File: src/rtl/mux_pkt_arbiter_pkg.sv
// Shared flit-type encodings, arbiter state codes and mux select constants
// for the packet-granular output-port arbiter.
package mux_pkt_arbiter_pkg;

  localparam logic [1:0] TypeNone = 2'b00;
  localparam logic [1:0] TypeHead = 2'b01;
  localparam logic [1:0] TypeData = 2'b10;
  localparam logic [1:0] TypeTail = 2'b11;

  typedef enum logic [1:0] {
    ArbIdle  = 2'b00,
    ArbLock0 = 2'b01,
    ArbLock1 = 2'b10
  } arb_state_e;

  localparam int unsigned SelPort0 = 1;
  localparam int unsigned SelPort1 = 2;

endpackage

File: src/rtl/mux_pkt_arbiter_if.sv
// Flit handshake between the two input ports, the downstream sink and the arbiter.
interface mux_pkt_arbiter_if #(
  parameter int unsigned SEL_W = 5,
  parameter int unsigned TYPEW = 2
) ();

  logic             ivalid_0;
  logic [TYPEW-1:0] itype_0;
  logic             ivalid_1;
  logic [TYPEW-1:0] itype_1;
  logic             oready;
  logic [SEL_W-1:0] sel;
  logic             grant_0;
  logic             grant_1;
  logic             locked;
  logic             abort;

  modport master (
    output ivalid_0, itype_0, ivalid_1, itype_1, oready,
    input  sel, grant_0, grant_1, locked, abort
  );

  modport slave (
    input  ivalid_0, itype_0, ivalid_1, itype_1, oready,
    output sel, grant_0, grant_1, locked, abort
  );

endinterface

File: src/rtl/mux_pkt_arbiter_arb_rr2.sv
// Two-input round-robin pick: a lone requester wins, a tie goes to the port
// that did not win last.
module arb_rr2 (
  input  logic [1:0] req_i,
  input  logic       rr_last_i,
  output logic       gnt_idx_o,
  output logic       any_o
);

  assign any_o     = |req_i;
  assign gnt_idx_o = (req_i == 2'b11) ? ~rr_last_i : req_i[1];

endmodule

File: src/rtl/mux_pkt_arbiter.sv
// Packet-granular round-robin arbiter driving the 2:1 output mux select; holds
// the lock HEAD..TAIL, honours downstream backpressure and breaks stalled locks.
module mux_pkt_arbiter
  import mux_pkt_arbiter_pkg::*;
#(
  parameter int unsigned SEL_W     = 5,
  parameter int unsigned TYPEW     = 2,
  parameter int unsigned STALL_MAX = 64
) (
  input logic              clk,
  input logic              rst,
  mux_pkt_arbiter_if.slave bus
);

  localparam int unsigned     CntW    = $clog2(STALL_MAX);
  localparam logic [CntW-1:0] CntLast = CntW'(STALL_MAX - 1);

  arb_state_e       state_q, state_d;
  logic [SEL_W-1:0] sel_q, sel_d;
  logic             rr_last_q, rr_last_d;
  logic [CntW-1:0]  stall_cnt_q, stall_cnt_d;

  logic [1:0] req;
  logic       gnt_idx;
  logic       req_any;
  logic       lock_valid;
  logic       lock_tail;
  logic       xfer;
  logic       grant_0;
  logic       grant_1;
  logic       abort;

  assign req[0] = bus.ivalid_0 && (bus.itype_0 == TYPEW'(TypeHead));
  assign req[1] = bus.ivalid_1 && (bus.itype_1 == TYPEW'(TypeHead));

  arb_rr2 u_arb_rr2 (
    .req_i     (req),
    .rr_last_i (rr_last_q),
    .gnt_idx_o (gnt_idx),
    .any_o     (req_any)
  );

  always_comb begin
    state_d     = state_q;
    sel_d       = sel_q;
    rr_last_d   = rr_last_q;
    stall_cnt_d = stall_cnt_q;
    lock_valid  = 1'b0;
    lock_tail   = 1'b0;
    xfer        = 1'b0;
    grant_0     = 1'b0;
    grant_1     = 1'b0;
    abort       = 1'b0;
    unique case (state_q)
      ArbIdle: begin
        stall_cnt_d = '0;
        if (req_any) begin
          state_d   = gnt_idx ? ArbLock1 : ArbLock0;
          sel_d     = gnt_idx ? SEL_W'(SelPort1) : SEL_W'(SelPort0);
          rr_last_d = gnt_idx;
        end
      end
      ArbLock0, ArbLock1: begin
        lock_valid = (state_q == ArbLock1) ? bus.ivalid_1 : bus.ivalid_0;
        lock_tail  = (state_q == ArbLock1) ? (bus.itype_1 == TYPEW'(TypeTail))
                                           : (bus.itype_0 == TYPEW'(TypeTail));
        xfer       = lock_valid && bus.oready;
        grant_0    = xfer && (state_q == ArbLock0);
        grant_1    = xfer && (state_q == ArbLock1);
        if (xfer) begin
          stall_cnt_d = '0;
          if (lock_tail) begin
            state_d = ArbIdle;
            sel_d   = '0;
          end
        end else if (!lock_valid) begin
          // Only an empty source counts; oready=0 with a valid flit is legitimate.
          if (stall_cnt_q >= CntLast) begin
            abort       = 1'b1;
            state_d     = ArbIdle;
            sel_d       = '0;
            stall_cnt_d = '0;
          end else begin
            stall_cnt_d = stall_cnt_q + CntW'(1);
          end
        end
      end
      default: begin
        state_d = ArbIdle;
        sel_d   = '0;
      end
    endcase
    // The lock is dropped at the reset edge, so nothing may be popped now.
    if (rst) begin
      grant_0 = 1'b0;
      grant_1 = 1'b0;
      abort   = 1'b0;
    end
  end

  always_ff @(posedge clk) begin
    if (rst) begin
      state_q     <= ArbIdle;
      sel_q       <= '0;
      rr_last_q   <= 1'b1;
      stall_cnt_q <= '0;
    end else begin
      state_q     <= state_d;
      sel_q       <= sel_d;
      rr_last_q   <= rr_last_d;
      stall_cnt_q <= stall_cnt_d;
    end
  end

  assign bus.sel     = sel_q;
  assign bus.grant_0 = grant_0;
  assign bus.grant_1 = grant_1;
  assign bus.locked  = (state_q != ArbIdle);
  assign bus.abort   = abort;

  sel_legal_a: assert property (@(posedge clk) disable iff (rst)
    !$isunknown(sel_q) &&
    ((sel_q == '0) || (sel_q == SEL_W'(SelPort0)) || (sel_q == SEL_W'(SelPort1))));

endmodule
File: src/flat_wrapper.sv
// flat-port wrapper written by rule: the top's interface ports become plain ports
module mux_pkt_arbiter_flat import mux_pkt_arbiter_pkg::*;
#(
  parameter int unsigned SEL_W     = 5,
  parameter int unsigned TYPEW     = 2,
  parameter int unsigned STALL_MAX = 64
)
  (clk, rst, bus_ivalid_0, bus_itype_0, bus_ivalid_1, bus_itype_1, bus_oready, bus_sel, bus_grant_0, bus_grant_1, bus_locked, bus_abort);
  mux_pkt_arbiter_if #(.SEL_W(SEL_W), .TYPEW(TYPEW)) bus_i ();
  input logic clk;
  input logic rst;
  input wire logic [$bits(bus_i.ivalid_0)-1:0] bus_ivalid_0;
  input wire logic [$bits(bus_i.itype_0)-1:0] bus_itype_0;
  input wire logic [$bits(bus_i.ivalid_1)-1:0] bus_ivalid_1;
  input wire logic [$bits(bus_i.itype_1)-1:0] bus_itype_1;
  input wire logic [$bits(bus_i.oready)-1:0] bus_oready;
  output wire logic [$bits(bus_i.sel)-1:0] bus_sel;
  output wire logic [$bits(bus_i.grant_0)-1:0] bus_grant_0;
  output wire logic [$bits(bus_i.grant_1)-1:0] bus_grant_1;
  output wire logic [$bits(bus_i.locked)-1:0] bus_locked;
  output wire logic [$bits(bus_i.abort)-1:0] bus_abort;
  assign bus_i.ivalid_0 = bus_ivalid_0;
  assign bus_i.itype_0 = bus_itype_0;
  assign bus_i.ivalid_1 = bus_ivalid_1;
  assign bus_i.itype_1 = bus_itype_1;
  assign bus_i.oready = bus_oready;
  assign bus_sel = bus_i.sel;
  assign bus_grant_0 = bus_i.grant_0;
  assign bus_grant_1 = bus_i.grant_1;
  assign bus_locked = bus_i.locked;
  assign bus_abort = bus_i.abort;
  mux_pkt_arbiter #(.SEL_W(SEL_W), .TYPEW(TYPEW), .STALL_MAX(STALL_MAX)) u_core (.clk(clk), .rst(rst), .bus(bus_i));
endmodule
File: config.mk
export PLATFORM = asap7
export DESIGN_NAME = mux_pkt_arbiter_flat
export DESIGN_NICKNAME = d
export VERILOG_FILES = /design/src/rtl/mux_pkt_arbiter_pkg.sv /design/src/rtl/mux_pkt_arbiter_if.sv /design/src/rtl/mux_pkt_arbiter_arb_rr2.sv /design/src/rtl/mux_pkt_arbiter.sv /design/src/flat_wrapper.sv
export SDC_FILE = /design/constraint.sdc
export NUM_CORES = 1
export LEC_CHECK = 0
export BUFFER_PORTS_ARGS = -buffer_cell BUFx4_ASAP7_75t_R
export CORE_MARGIN = 0.5
export CORE_UTILIZATION = 57
export CORNER = TC
export DETAILED_ROUTE_END_ITERATION = 10
export GPL_ROUTABILITY_DRIVEN = 0
export PLACE_DENSITY = 0.87
export RECOVER_POWER = 25
export SYNTH_ARGS = -nofsm -noshare
export SYNTH_HDL_FRONTEND = slang
export SYNTH_SLANG_ARGS = --single-unit
File: constraint.sdc
# times in ps, capacitances in fF
create_clock -name clk -period 520 [get_ports clk]
set_clock_uncertainty 5 [all_clocks]
set_input_delay 52 -clock clk [delete_from_list [all_inputs] [get_ports clk]]
set_output_delay 52 -clock clk [all_outputs]
set_load 5 [all_outputs]
==> results.cfg <==
[grt]
grt_pass1_vias = 750
grt_first_pass_wirelength_um = 285
grt_remaining_overflow = 0
grt_max_degree = 13
grt_usage_pct = 8.05

[critical_path]
worstReg2RegEnd = u_core.bus.sel[0]
worstSetupPathType = register to output port
required_ps = 463
r2r_start = u_core.bus.sel[0]
critPathCapture = bus_abort
path_max_fanout = 12
critPathLaunchType = register
r2r_cells = 6
r2r_slack_ps = 206
worst-endpoint-arrival_ps = 307
worstSetupEndpointType = output port
cp-startpoint = u_core.bus.sel[1]

[floorplan]
fp.dieH_um = 5.17
die_w_um = 5.17
core_area_um2 = 16.6
ioPinCount = 18
row_count = 15
die_area_um2 = 26.7
initial_utilization_pct = 59.6

[synth]
syn_area_um2 = 9.90
synth_top_cells_by_area = DFFHQNx1 (27%), OA211x2 (7.1%), INVx1 (6.6%)
synth_top_area_share_pct = 26.5
ys_types = 24
synth_area_leader_cell = DFFHQNx1
synth_ff_type = DFFHQNx1
seq_area_frac_synth_pct = 26.5
synth-seq-cells = 9
yosys-top-cells-count = INVx1 (15), DFFHQNx1 (9), AO21x1 (7), OR3x1 (7)
ys_warn_count = 1
async_reset_ff_share_pct = 0
syn_area_per_cell_um2 = 0.106
syn_inst = 93
synth_most_common_cell = INVx1

[sta]
slew_viol_final = 0
setup-tns-final_ps = 0
relSlewSlack_pct = 70.7
rsz0062_at_grt = false
setup_violations = 0
fin_crit_sh_pct = 70.1
tightest_slew_ps = 93.7
period_minus_slack_ps = 364
finalHoldViolations = 0
worst_hold_slack_ps = 42.4
clock.fmax_ghz = 2.74
setup_ws_ps = 156

[route]
via_per_inst = 5.97
routedWlPerCell_um = 1.20
drtIter0Drc = 13
vias = 818
drt_wl_total_um = 165
drt_first_pass_iters = 2
drc_errors = 0
ant_nets = 0

[cts]
cts_buffer_depth = 2
postCtsSetupBuffers = 0
cts-root-buf = BUFx2
cts_resized = 0
cts_sinks = 9
cts.clk_slew.worst_paths_ps = 20
clk_latency_ps = 40
cts_made_buffers = 3
cts-hold-fix-buffers = 0
cts_tree = done
htree_levels = 1

[placement]
dpl.cell_count = 133
placed_area_um2 = 11.8
port_buffers = 14
post-place-ws_ps = 218
dp_hpwl_um = 130

[power_and_ir_drop]
vdd_drop_max_mv = 1.62
power_leakage_uw = 0.0115
powerDensity_nw_per_um2 = 6210

[finish]
fin_cells = 137
fin_nets = 117
n_antenna_cell = 0
final_area_um2 = 12.2
drive_above_1_share_pct = 33.6
area_growth_pct = 23.1

[run]
maxCapViolations = 0

[outcome]
status = finished, final reports clean

[hold_path]
hold_path.class = input pin to register
routing by layer:
metal | wire length (um) | up-vias | global-route usage [%]
M3 | 88 | 40 | 16.7
M1 | - | 346 | -
M4 | 8 | 13 | 2.37
M6 | 0 | 0 | 0
M2 | 60 | 419 | 16.5
M7 | 0 | - | 0
M5 | 7 | 0 | 3.61
cell families after synthesis:
| family | after synthesis | share of synthesized area, % |
|---|---|---|
| and+or+nand+nor | 35 | 32.8 |
| AOI/OAI and AO/OA | 25 | 27.4 |
| buffers and inverters | 23 | 12.8 |
| DFF | 9 | 26.5 |
| other | 1 | 0.442 |
registers in the layout, indices dropped and copies added, names as in the netlist:
signal,cells
u_core.rr_last_q,1
u_core.bus.sel,2
u_core.stall_cnt_q,6
how the worst min path moves through the flow:
| stage | cells after the start | endpoint | from | slack, ps |
|---|---|---|---|---|
| 2_1_floorplan | 2 | u_core.stall_cnt_q[4] | rst | 59 |
| 3_3_place_gp | 3 | u_core.rr_last_q | u_core.rr_last_q | 63 |
| 3_5_place_dp | 3 | u_core.rr_last_q | u_core.rr_last_q | 63 |
| 4_1_cts | 3 | u_core.stall_cnt_q[2] | rst | 42 |
| 5_1_grt | 3 | u_core.stall_cnt_q[2] | rst | 41 |
| 6_report | 3 | u_core.stall_cnt_q[2] | rst | 42 |
final cells by class:
class / instances / area, um^2
Tap cell: 30 / 0.875
Clock buffer: 4 / 0.423
Sequential cell: 9 / 2.62
Multi-Input combinational cell: 60 / 5.96
Tie cell: 3 / 0.131
Inverter: 17 / 0.744
Fill cell: 96 / 4.43
Timing Repair Buffer: 14 / 1.43
critical path, cell delays in order, from the launching register on:
cell and delay [ps]:
DFFHQNx1 92, INVx1 42, OR3x1 42, NAND2x1 27, AND4x1 34, BUFx4 30
power breakdown:
| part | total (uW) | leakage [uW] | internal, uW | switching, uW |
|---|---|---|---|---|
| Combinational | 27.7 | 0.00905 | 13.2 | 14.5 |
| Clock | 21.5 | 0.000512 | 13.9 | 7.62 |
| Sequential | 26.4 | 0.00198 | 22.9 | 3.50 |
metrics by stage:
stage / total power, uW / util (%)
after detailed placement: 54.9 / 71.0
final: 75.6 / 73.3
after floorplan: 49.8 / -
after global routing: 77.6 / 73.3
after global placement: 54.6 / 71.0
after CTS: 75.9 / 73.5
cells in the final DEF, fill, tap and decap left out:
master,instances
OAI22x1,3
AO32x1,2
AND4x2,1
TIELOx1,3
BUFx10,1
AO21x1,7
AND2x2,2
NAND2x1,6
INVx1,17
AND3x1,4
OR3x1,7
DFFHQNx1,9
AND5x1,2
OA211x2,6
NOR2x1,5
BUFx4,14
BUFx2,3
OAI21x1,1
OR2x2,2
AND4x1,4
OA21x2,6
OR4x1,1
OR2x4,1
No activity file was read; power rests on OpenSTA's default activity.
